File: src/rtl/multi_phase_traffic_ctrl.sv
`default_nettype none
// ============================================================================
// Module   : multi_phase_traffic_ctrl
// Brief    : N-phase adaptive signal controller with demand skipping and fail-safe
// Revision : 1.0
// ============================================================================
module multi_phase_traffic_ctrl #(
  parameter int NUM_PHASES     = 4,
  parameter int LVL_W          = 2,
  parameter int TIMER_W        = 16,
  parameter int MIN_GREEN      = 400,
  parameter int GREEN_STEP     = 200,
  parameter int MAX_GREEN      = 1600,
  parameter int YELLOW_TICKS   = 200,
  parameter int ALLRED_TICKS   = 100,
  parameter int FAILSAFE_TICKS = 800,
  parameter int STUCK_THRESH   = 30
) (
  input  logic                          clk,
  input  logic                          rst_n,
  input  logic                          tick,
  input  logic [NUM_PHASES*LVL_W-1:0]   congestion_level,
  input  logic [NUM_PHASES-1:0]         phase_req,
  input  logic                          fail_safe_en,
  output logic [$clog2(NUM_PHASES)-1:0] active_phase,
  output logic                          green,
  output logic                          yellow,
  output logic                          all_red,
  output logic                          fail_safe_active,
  output logic [TIMER_W-1:0]            green_time_ticks,
  output logic [TIMER_W-1:0]            timer_remaining,
  output logic                          cycle_wrap
);

  localparam int c_PH_W  = $clog2(NUM_PHASES);
  localparam int c_SUM_W = TIMER_W + LVL_W;
  localparam int c_CNT_W = $clog2(STUCK_THRESH + 2);

  localparam logic [1:0] c_ST_GREEN  = 2'd0;
  localparam logic [1:0] c_ST_YELLOW = 2'd1;
  localparam logic [1:0] c_ST_ALLRED = 2'd2;

  logic [1:0]                   r_state;
  logic [1:0]                   w_state_next;
  logic [c_PH_W-1:0]            r_phase;
  logic [TIMER_W-1:0]           r_timer;
  logic [TIMER_W-1:0]           r_green_time;
  logic                         r_wrap;
  logic                         r_fail_safe;
  logic [c_CNT_W-1:0]           r_stuck_cnt;
  logic [NUM_PHASES*LVL_W-1:0]  r_cong_prev;

  logic                         w_expire;
  logic                         w_enter;
  logic                         w_stuck;
  logic [NUM_PHASES-1:0]        w_demand;
  logic [c_PH_W-1:0]            w_rr_next;
  logic [c_PH_W-1:0]            w_search_idx;
  logic [c_PH_W-1:0]            w_next_phase;
  logic [LVL_W-1:0]             w_lvl_next;
  logic [c_SUM_W-1:0]           w_green_sum;
  logic [TIMER_W-1:0]           w_green_len;

  assign w_expire = tick && (r_timer <= TIMER_W'(1));
  assign w_enter  = (w_state_next != r_state);
  assign w_stuck  = (r_stuck_cnt > c_CNT_W'(STUCK_THRESH));

  always_comb begin
    w_demand = '0;
    for (int p = 0; p < NUM_PHASES; p++)
      w_demand[p] = phase_req[p] | (|congestion_level[p*LVL_W +: LVL_W]);
  end

  assign w_rr_next = (int'(r_phase) == NUM_PHASES - 1) ? '0 : r_phase + c_PH_W'(1);

  // Scan from farthest to nearest so the nearest demanding phase wins; k=NUM_PHASES is the current phase.
  always_comb begin
    w_search_idx = w_rr_next;
    for (int k = NUM_PHASES; k >= 1; k--) begin
      if (w_demand[(int'(r_phase) + k) % NUM_PHASES])
        w_search_idx = c_PH_W'((int'(r_phase) + k) % NUM_PHASES);
    end
  end

  assign w_next_phase = r_fail_safe ? w_rr_next : w_search_idx;
  assign w_lvl_next   = congestion_level[int'(w_next_phase)*LVL_W +: LVL_W];
  assign w_green_sum  = c_SUM_W'(MIN_GREEN) + c_SUM_W'(w_lvl_next) * c_SUM_W'(GREEN_STEP);

  always_comb begin
    if (r_fail_safe)
      w_green_len = TIMER_W'(FAILSAFE_TICKS);
    else if (w_green_sum > c_SUM_W'(MAX_GREEN))
      w_green_len = TIMER_W'(MAX_GREEN);
    else
      w_green_len = w_green_sum[TIMER_W-1:0];
  end

  // State register
  always_ff @(posedge clk or negedge rst_n) begin
    if (!rst_n) r_state <= c_ST_ALLRED;
    else        r_state <= w_state_next;
  end

  // Next-state logic
  always_comb begin
    w_state_next = r_state;
    case (r_state)
      c_ST_GREEN:  if (w_expire) w_state_next = c_ST_YELLOW;
      c_ST_YELLOW: if (w_expire) w_state_next = c_ST_ALLRED;
      c_ST_ALLRED: if (w_expire) w_state_next = c_ST_GREEN;
      default:     w_state_next = c_ST_ALLRED;
    endcase
  end

  // Output decode
  always_comb begin
    green   = 1'b0;
    yellow  = 1'b0;
    all_red = 1'b0;
    case (r_state)
      c_ST_GREEN:  green   = 1'b1;
      c_ST_YELLOW: yellow  = 1'b1;
      default:     all_red = 1'b1;
    endcase
  end

  // Interval timer, phase index and green length; everything loads on state entry
  always_ff @(posedge clk or negedge rst_n) begin
    if (!rst_n) begin
      r_timer      <= TIMER_W'(ALLRED_TICKS);
      r_green_time <= TIMER_W'(MIN_GREEN);
      r_phase      <= c_PH_W'(NUM_PHASES - 1);
      r_wrap       <= 1'b0;
    end else begin
      r_wrap <= 1'b0;
      if (w_enter) begin
        case (w_state_next)
          c_ST_GREEN: begin
            r_timer      <= w_green_len;
            r_green_time <= w_green_len;
            r_phase      <= w_next_phase;
            r_wrap       <= (w_next_phase <= r_phase);
          end
          c_ST_YELLOW: r_timer <= TIMER_W'(YELLOW_TICKS);
          default:     r_timer <= TIMER_W'(ALLRED_TICKS);
        endcase
      end else if (tick && (r_timer > TIMER_W'(1))) begin
        r_timer <= r_timer - TIMER_W'(1);
      end
    end
  end

  // Stuck-bus monitor: any change re-samples immediately, equal samples count only on ticks
  always_ff @(posedge clk or negedge rst_n) begin
    if (!rst_n) begin
      r_cong_prev <= '0;
      r_stuck_cnt <= '0;
      r_fail_safe <= 1'b0;
    end else begin
      if (congestion_level != r_cong_prev) begin
        r_cong_prev <= congestion_level;
        r_stuck_cnt <= '0;
      end else if (tick && (r_stuck_cnt != '1)) begin
        r_stuck_cnt <= r_stuck_cnt + c_CNT_W'(1);
      end
      r_fail_safe <= fail_safe_en | w_stuck;
    end
  end

  assign active_phase     = r_phase;
  assign fail_safe_active = r_fail_safe;
  assign green_time_ticks = r_green_time;
  assign timer_remaining  = r_timer;
  assign cycle_wrap       = r_wrap;

endmodule
`default_nettype wire

File: config.mk
export PLATFORM = asap7
export DESIGN_NAME = multi_phase_traffic_ctrl
export DESIGN_NICKNAME = d
export VERILOG_FILES = /design/src/rtl/multi_phase_traffic_ctrl.sv
export SDC_FILE = /design/constraint.sdc
export NUM_CORES = 1
export LEC_CHECK = 0
export ABC_AREA = 0
export BUFFER_PORTS_ARGS = -buffer_cell BUFx4_ASAP7_75t_R
export CORE_ASPECT_RATIO = 0.9
export CORE_UTILIZATION = 31
export CORNER = TC
export CTS_CLUSTER_DIAMETER = 8
export DETAILED_ROUTE_END_ITERATION = 6
export PLACE_DENSITY_LB_ADDON = 0.05
export SYNTH_ARGS = -nofsm -noshare
export SYNTH_HDL_FRONTEND = slang
export SYNTH_SLANG_ARGS = --single-unit
File: constraint.sdc
# times in ps, capacitances in fF
create_clock -name clk -period 380 [get_ports clk]
set_input_delay 38 -clock clk [delete_from_list [all_inputs] [get_ports clk]]
set_output_delay 38 -clock clk [all_outputs]
set_load 2 [all_outputs]
==> impl_metrics.ini, run 1 <==
[clock_tree]
cts_buffers = 5
cts_tree = done
cts_sinks = 41
h-tree-depth = 2
clk_pin_slew_ps = 26
cts_root_buf = BUFx4
cts_max_path_buffers = 2
clk_latency_ps = 59

[grt]
grt_start_max_net_pins = 42
grt-ovfl-total = 0
grt_pass1_vias = 2697
grt_use_total_pct = 6.09
grt_pass1_wl_um = 1360

[sta]
fmax_mhz = 2730
finalWorstSetupSlack_ps = 14.1
min_period_over_period_pct = 96.3
finalSetupViolCount = 0
finalCriticalPeriod_ps = 366
max_slew.worst_pin.slew_ps = 113
hold_viol = 0
setup-tns-final_ps = 0
slew_headroom_pct = 64.6
clock_skew_ps = 3.70
drv_slew = 0
rsz0062_at_grt = false

[worst_setup_path]
r2r_slack_ps = 14
cp_top_family = compound AO/OA/AOI/OAI gates
cp_num_cells = 10
crit_slowest_cell = DFFASRHQNx1
crit_chain = BUFx3 > NOR2x1 > AO221x1 > OR3x1 > OA31x2 > OR3x1 > OAI21x1 > AO22x2 > OR2x2 > OA21x2
crit_path_frequent_cell = OR3x1
worstPathMaxFanout = 9
worstPathArrival_ps = 407
cp-start-kind = register
timing.rr.start = active_phase[1]
path_class = register to register
reg2reg_to = green_time_ticks[4]
r2r_cells = 10
path_buf_inv = 1
end_kind = register
worstSetupEndpoint = green_time_ticks[4]
worstPathRequired_ps = 421
critPathLaunch = active_phase[1]
max_stage_delay_ps = 62

[route]
routed_wirelength_um = 877
first_pass_iters = 4
wl_per_cell_um = 1.87
vias = 2875
initialDrtViolationCount = 37
drc = 0
avgViaCountPerCell = 6.13
ant_nets = 0

[synth]
synthFlopType = DFFASRHQNx1
syn_area_um2 = 39.7
yosysSeqAreaShare_pct = 39.2
ys_seq_elements = 41
synth_cells = 292
ys_warn_count = 1
synth_top_area_cell = DFFASRHQNx1
syn_avg_cell_area_um2 = 0.136
synth_cell_type_count = 37
yosys.area.top_type_share_pct = 39.2
async_flop_share_pct = 100
synthTopCellsByArea = DFFASRHQNx1, BUFx2, AND2x2

[cells_and_area]
num_antenna_cells = 0
fin_cells = 469
nets = 406
fin_util_pct = 39.7
layout-drive-gt1-share_pct = 40.2
area_growth_pct = 25.1

[die]
die_y_um = 12.7
start_util_pct = 31.7
ios = 55
die_area_um2 = 177
core_um2 = 125
chipWidth_um = 13.9
rows = 39

[power_and_ir_drop]
peakVddDrop_uv = 1450
p_comb_share_pct = 35.2
p_int_mw = 0.205
p_switching_mw = 0.104
p_sw_share_pct = 33.6
clockPowerShare_pct = 26.9
leakagePower_nw = 42.7
seqPwrFrac_pct = 37.8
power_density_nw_per_um2 = 6240

[place]
portBuffers = 45
globalplace.congestion = 0.515
dp.cells = 450
hpwl_um = 669
pre_cts_ws_ps = 13.7

[outcome]
outcome = completed

[job]
cap_violations = 0

[hold_path]
min_path_type = primary input to register
-- cell usage after synthesis (2+ instances only) --
cell type     n
OA211x2       4
XNOR2x2       8
AOI22x1       4
NOR3x1        4
XOR2x2        9
AND3x1       17
AND2x2       20
OA31x2        2
BUFx2        27
NAND3x1       3
OA21x2       14
INVx1        32
AOI211x1      2
AND4x1        9
AO22x2        2
AO21x2        3
OR4x1         3
AOI21x1       7
NOR2x1       11
OR3x1        11
AO21x1       16
OR2x2        11
OAI21x1      10
NAND2x1      10
DFFASRHQNx1  41
-- stage by stage --
step / hold slack (ps) / instance area [um^2] / total power [mW]
final: 3.16 / 49.6 / 0.309
after detailed placement: 55.2 / 47.9 / 0.228
after global routing: 1.30 / 49.6 / 0.323
after floorplan: 11.3 / 41.8 / 0.191
after global placement: 55.3 / 47.9 / 0.228
after CTS: 1.26 / 49.3 / 0.313
-- timing repair --
| action | 4_1_cts | 5_1_grt |
|---|---|---|
| endpoints found under the hold margin | 23 | 0 |
| resized for setup | 0 | 2 |
| hold buffers | 8 | 0 |
| setup buffers | 0 | 3 |
| endpoints found under the setup margin | 0 | 5 |
-- final cells by class --
type / instances / area (um^2)
fillers: 678 / 75.5
inverters: 32 / 1.41
clock buffers: 6 / 0.714
repair buffers: 71 / 6.81
flip-flops and latches: 41 / 15.5
well taps: 78 / 2.27
tie cells: 50 / 2.19
clock inverters: 2 / 0.146
multi-input cells: 189 / 20.5
-- routing by layer --
metal | vias to the layer above | global-route usage, % | wire [um]
M1 | 1112 | - | -
M3 | 111 | 11.2 | 401
M2 | 1618 | 14.3 | 390
M4 | 34 | 2.42 | 51
M7 | - | 0 | 0
M6 | 0 | 0 | 0
M5 | 0 | 2.11 | 33
-- sequential cells by signal (all words and copies together), names as in the netlist --
name and cells:
r_cong_prev 8, r_state 2, active_phase 2, r_stuck_cnt 5, green_time_ticks 6, fail_safe_active 1
cycle_wrap 1, timer_remaining 16
-- worst reg2reg max path: cells and delay by family (launching register included) --
kind | cells | stage delay, ps
buffers and inverters | 1 | 31
AND/OR/NAND/NOR | 4 | 114
flip-flops | 1 | 62
AO/OA/AOI/OAI | 5 | 142
-- worst min path at each step --
| stage | to | slack (ps) | startpoint | cells after the start |
|---|---|---|---|---|
| 6_report | timer_remaining[6] | 3 | tick | 2 |
| 5_1_grt | r_cong_prev[6] | 1 | congestion_level[6] | 2 |
| 4_1_cts | timer_remaining[6] | 1 | tick | 2 |
| 3_5_place_dp | r_cong_prev[1] | 55 | congestion_level[1] | 1 |
| 3_3_place_gp | r_cong_prev[1] | 55 | congestion_level[1] | 1 |
| 2_1_floorplan | active_phase[0] | 11 | rst_n | 0 |
-- kinds of logic after synthesis --
family          after synthesis  share of synthesized area, %
fa+ha+maj                     1                         0.331
compound gates               67                          19.3
other cells                   2                         0.221
simple gates                103                          24.8
xor+xnor                     18                          7.32
flops                        41                          39.2
buf+inv                      60                          8.86
-- cell usage in the layout, fill, tap and decap left out, drive strengths merged, types with 4 or more instances in the layout --
master	netlist	layout
OA211	4	4
AND4	10	10
XOR2	10	10
TIEHI	1	41
OR3	11	11
AND3	17	17
NOR2	12	12
OR2	11	11
INV	32	34
OA21	14	14
AND2	20	20
NAND2	10	10
AO21	19	19
AOI21	7	7
XNOR2	8	8
OAI21	10	10
BUF	28	77
DFFASRHQN	41	41
AOI22	4	4
TIELO	1	9
NOR3	4	4
-- power by group through the flow --
| stage | Combinational (mW) | Clock, mW | Sequential, mW |
|---|---|---|---|
| after floorplan | 0.0686 | 0 | 0.123 |
| after global placement | 0.108 | 0 | 0.120 |
| after detailed placement | 0.107 | 0 | 0.120 |
| after CTS | 0.109 | 0.0860 | 0.117 |
| after global routing | 0.115 | 0.0898 | 0.118 |
| final | 0.109 | 0.0834 | 0.117 |
Power figures use the tool's default switching activity.
==> run 2, diff against run 1 <==
--- a/config.mk
+++ b/config.mk
@@ -8,7 +8,8 @@
 export ABC_AREA = 0
 export BUFFER_PORTS_ARGS = -buffer_cell BUFx4_ASAP7_75t_R
 export CORE_ASPECT_RATIO = 0.9
-export CORE_UTILIZATION = 31
+export CORE_MARGIN = 1
+export CORE_UTILIZATION = 45
 export CORNER = TC
 export CTS_CLUSTER_DIAMETER = 8
 export DETAILED_ROUTE_END_ITERATION = 6
==> impl_metrics.ini, run 2 (synthesized netlist as in run 1, its figures left out) <==
[clock_tree]
cts_max_path_buffers = 2
clk_latency_ps = 56
cts_tree = done
cts_root_buf = BUFx2
cts_sinks = 41
clk_pin_slew_ps = 41
cts_buffers = 5
h-tree-depth = 2

[sta]
fmax_mhz = 2650
finalCriticalPeriod_ps = 377
finalSetupViolCount = 0
min_period_over_period_pct = 99.3
rsz0062_at_grt = true
clock_skew_ps = 5.97
drv_slew = 0
max_slew.worst_pin.slew_ps = 114
slew_headroom_pct = 64.3
hold_viol = 0

[cells_and_area]
final_area_um2 = 48.8
nets = 404
area_growth_pct = 23.1
largest_register_ffs = 16
mostFrequentLayoutCell = BUFx4
layout-drive-gt1-share_pct = 39.8
num_antenna_cells = 0
layout_common_cells = BUFx4, DFFASRHQNx1, TIEHIx1, INVx1, AND2x2

[worst_setup_path]
worstPathMaxFanout = 7
cp-start-kind = register
timing.rr.start = active_phase[0]
r2r_cells = 9
worstPathArrival_ps = 417
reg2reg_to = green_time_ticks[8]
end_kind = register
path_class = register to register
r2r_slack_ps = 3
worstPathRequired_ps = 419

[route]
vias = 2961
drc = 0
initialDrtViolationCount = 62
first_pass_iters = 2
wl_per_cell_um = 1.71
avgViaCountPerCell = 6.54
ant_nets = 0
routed_wirelength_um = 776

[place]
globalplace.congestion = 0.524
portBuffers = 45
placed_area_um2 = 47.1
hpwl_um = 590

[power_and_ir_drop]
power_density_nw_per_um2 = 5970
peakVddDrop_uv = 2790
finalPower_mw = 0.291
leakagePower_nw = 41.9

[die]
core_um2 = 84.9
chipWidth_um = 11.9
die_y_um = 10.9
rows = 32
ios = 55
start_util_pct = 46.7
die_area_um2 = 130

[grt]
grt_pass1_vias = 2645
grt-ovfl-total = 0
grt_start_max_net_pins = 42
grt_pass1_wl_um = 1230
grt_use_total_pct = 7.30

[job]
cap_violations = 0

[hold_path]
min_path_type = primary input to register
hold_path_depth = 2
min_from = tick
hold_end = timer_remaining[6]

[outcome]
outcome = completed
[run 2: cell count changes in the layout (fill, tap and decap cells not counted), sizes merged]
cell,before,now
BUF,77,75
[run 2: how the worst max path moves through the flow]
stage                     endpoint  slack [ps]            start
2_1_floorplan   timer_remaining[7]          18  active_phase[1]
3_3_place_gp   green_time_ticks[4]           9  active_phase[0]
3_5_place_dp   green_time_ticks[4]           8  active_phase[0]
4_1_cts        green_time_ticks[4]           2  active_phase[0]
5_1_grt         timer_remaining[8]          -2  active_phase[0]
6_report       green_time_ticks[8]           3  active_phase[0]
[run 2: metal layers]
layer	global-route usage [%]	up-vias	wire, um	part of all wire (%)
M7	0	-	0	0
M6	0	0	0	0
M5	2.27	0	26	3.4
M4	2.59	30	73	9.4
M3	12.6	177	344	44
M2	18.8	1646	331	43
M1	-	1108	-	-
[run 2: final cells by class]
cell class	instances	area, um^2
Clock buffer	6	0.539
Clock inverter	2	0.160
Fill cell	512	36.1
Inverter	32	1.43
Multi-Input combinational cell	189	20.5
Sequential cell	41	15.5
Tap cell	64	1.87
Tie cell	50	2.19
Timing Repair Buffer	69	6.56
[run 2: critical path, cell delays in order (launching register included)]
cell         delay, ps
DFFASRHQNx1         88
BUFx3               34
AO221x1             40
OR3x1               35
OA31x2              36
OA21x2              28
AO21x2              28
AOI22x1             23
OR2x2               28
OA21x2              21
[run 2: metrics by stage]
step	util, %	worst slack (ps)	TNS, ps	hold WS, ps	std cells
detailed placement	55.4	7.60	0	55.1	432
CTS	57.0	1.96	0	1.39	449
global placement	55.4	8.77	0	55.0	432
global route	57.5	-2.01	-4.34	0.959	453
finish	57.5	2.68	0	3.62	453
floorplan	-	18.2	0	11.3	340
[run 2: power breakdown]
group	total, mW	switching [mW]	internal (mW)
Sequential	0.119	0.0111	0.108
Combinational	0.102	0.0460	0.0563
Clock	0.0694	0.0448	0.0246
[run 2: repair_timing]
| action | CTS | global route |
|---|---|---|
| setup buffers | 1 | 3 |
| pin swaps | 0 | 1 |
| resized for setup | 0 | 2 |
| hold buffers | 8 | 1 |
| endpoints found under the hold margin | 36 | 1 |
| setup endpoints to repair | 1 | 6 |
==> run 3, diff against run 2 <==
--- a/config.mk
+++ b/config.mk
@@ -13,7 +13,9 @@
 export CORNER = TC
 export CTS_CLUSTER_DIAMETER = 8
 export DETAILED_ROUTE_END_ITERATION = 6
+export HOLD_SLACK_MARGIN = 8.0
 export PLACE_DENSITY_LB_ADDON = 0.05
+export REMOVE_ABC_BUFFERS = 1
 export SYNTH_ARGS = -nofsm -noshare
 export SYNTH_HDL_FRONTEND = slang
 export SYNTH_SLANG_ARGS = --single-unit
==> impl_metrics.ini, run 3 (synthesized netlist as in run 1, its figures left out) <==
[clock_tree]
cts_sinks = 41
clk_pin_slew_ps = 40
cts_tree = done
cts_root_buf = BUFx2
clk_latency_ps = 55
h-tree-depth = 2
cts_buffers = 5
cts_max_path_buffers = 2

[power_and_ir_drop]
p_comb_share_pct = 33.9
p_int_mw = 0.203
finalPower_mw = 0.303
p_sw_share_pct = 32.9
seqPwrFrac_pct = 39.5
p_switching_mw = 0.0998
peakVddDrop_uv = 2250
leakagePower_nw = 43.2
clockPowerShare_pct = 26.6
power_density_nw_per_um2 = 6090

[sta]
finalCriticalPeriod_ps = 370
min_period_over_period_pct = 97.3
drv_slew = 0
max_slew.worst_pin.slew_ps = 111
fmax_mhz = 2710
slew_headroom_pct = 65.3
clock_skew_ps = 5.89
finalSetupViolCount = 0
rsz0062_at_grt = false
hold_viol = 0

[outcome]
outcome = completed

[route]
vias = 2918
m4_length_um = 66
wl_per_cell_um = 1.73
wl_m3_um = 365
drc = 0
ant_nets = 0
avgViaCountPerCell = 6.32
first_pass_iters = 2
wl_m2_um = 339
routed_wirelength_um = 798
initialDrtViolationCount = 65

[die]
ios = 55
die_y_um = 10.9
core_um2 = 84.9
start_util_pct = 46.7
die_area_um2 = 130
chipWidth_um = 11.9
rows = 32

[cells_and_area]
nets = 413
num_antenna_cells = 0
area_growth_pct = 25.3
layout-drive-gt1-share_pct = 41.2
layout_common_cells = BUFx4, DFFASRHQNx1, TIEHIx1, INVx1, BUFx2
multiInputGateArea_um2 = 20.5
fin_util_pct = 58.5
largest_register_ffs = 16
mostFrequentLayoutCell = BUFx4
seqCellArea_um2 = 15.5
nFillCells = 504

[worst_setup_path]
crit_chain = BUFx6f > BUFx3 > AO221x1 > OR3x1 > OA31x2 > OA21x2 > AO21x2 > AOI22x1 > OR2x2 > OA21x2
timing.rr.start = active_phase[0]
reg2reg_to = green_time_ticks[8]
cp_top_family = compound AO/OA/AOI/OAI gates
r2r_slack_ps = 10
r2r_cells = 10
worstPathMaxFanout = 8
worstPathRequired_ps = 420
crit_path_frequent_cell = OA21x2
path_class = register to register
cp-start-kind = register
end_kind = register
crit_slowest_cell = DFFASRHQNx1
path_buf_inv = 2
max_stage_delay_ps = 66
worstPathArrival_ps = 409

[hold_path]
min_path_type = primary input to register
hold_path_depth = 3
min_from = tick
hold_end = timer_remaining[6]

[place]
portBuffers = 45
globalplace.congestion = 0.551
hpwl_um = 598

[grt]
grt-ovfl-total = 0
grt_start_max_net_pins = 42
grt_use_total_pct = 7.62
grt_pass1_wl_um = 1280
grt_pass1_vias = 2684

[job]
cap_violations = 0
run 3: changes by cell type in the layout (fill, tap and decap cells not counted), sizes merged:
cell  previous run  this run
BUF             75        86
INV             34        32
run 3: worst max path at each step:
stage | from | end | slack [ps] | cells after the start
floorplan | active_phase[0] | green_time_ticks[8] | -10 | 9
global placement | active_phase[0] | green_time_ticks[8] | 7 | 9
detailed placement | active_phase[0] | green_time_ticks[8] | 2 | 9
CTS | active_phase[0] | green_time_ticks[8] | 8 | 10
global route | active_phase[0] | green_time_ticks[8] | 1 | 10
finish | active_phase[0] | green_time_ticks[8] | 10 | 10
run 3: power groups by stage:
stage	clock network (mW)	registers (mW)	logic, mW
floorplan	0	0.123	0.0646
global placement	0	0.123	0.0992
detailed placement	0	0.123	0.0994
CTS	0.0816	0.119	0.103
global route	0.0846	0.120	0.107
finish	0.0805	0.120	0.103
run 3: final cells by class:
type                    instances  area share, %
repair buffers                 78           14.7
inverters                      32           2.85
well taps                      64           3.75
tie cells                      50           4.40
clock buffers                   8           1.70
multi-input cells             189           41.3
flip-flops and latches         41           31.3
run 3: layer usage:
layer	vias to the layer above	global-route usage (%)	part of all wire, %
M3	135	13.9	46
M5	0	2.15	3.4
M1	1126	-	-
M6	0	0	0
M7	-	0	0
M2	1629	18.8	42
M4	28	2.82	8.3
run 3: timing repair:
action,CTS,global route
hold buffers,17,2
setup endpoints to repair,4,2
pin swaps,0,1
resized for setup,0,2
endpoints found under the hold margin,42,2
setup buffers,1,1
run 3: worst min-delay path, stage by stage:
cell     delay [ps]
BUFx2            13
BUFx4            29
AOI22x1          13
run 3: stage by stage:
step | hold WS [ps] | area [um^2] | TNS [ps] | setup slack, ps | instances
3_5_place_dp | 55.2 | 47.2 | 0 | 2.12 | 433
5_1_grt | 16.5 | 49.7 | 0 | 1.43 | 462
6_report | 20.6 | 49.7 | 0 | 10.3 | 462
4_1_cts | 8.08 | 49.4 | 0 | 8.01 | 459
2_1_floorplan | 11.3 | 39.6 | -45.9 | -9.57 | 312
3_3_place_gp | 55.1 | 47.2 | 0 | 6.77 | 433
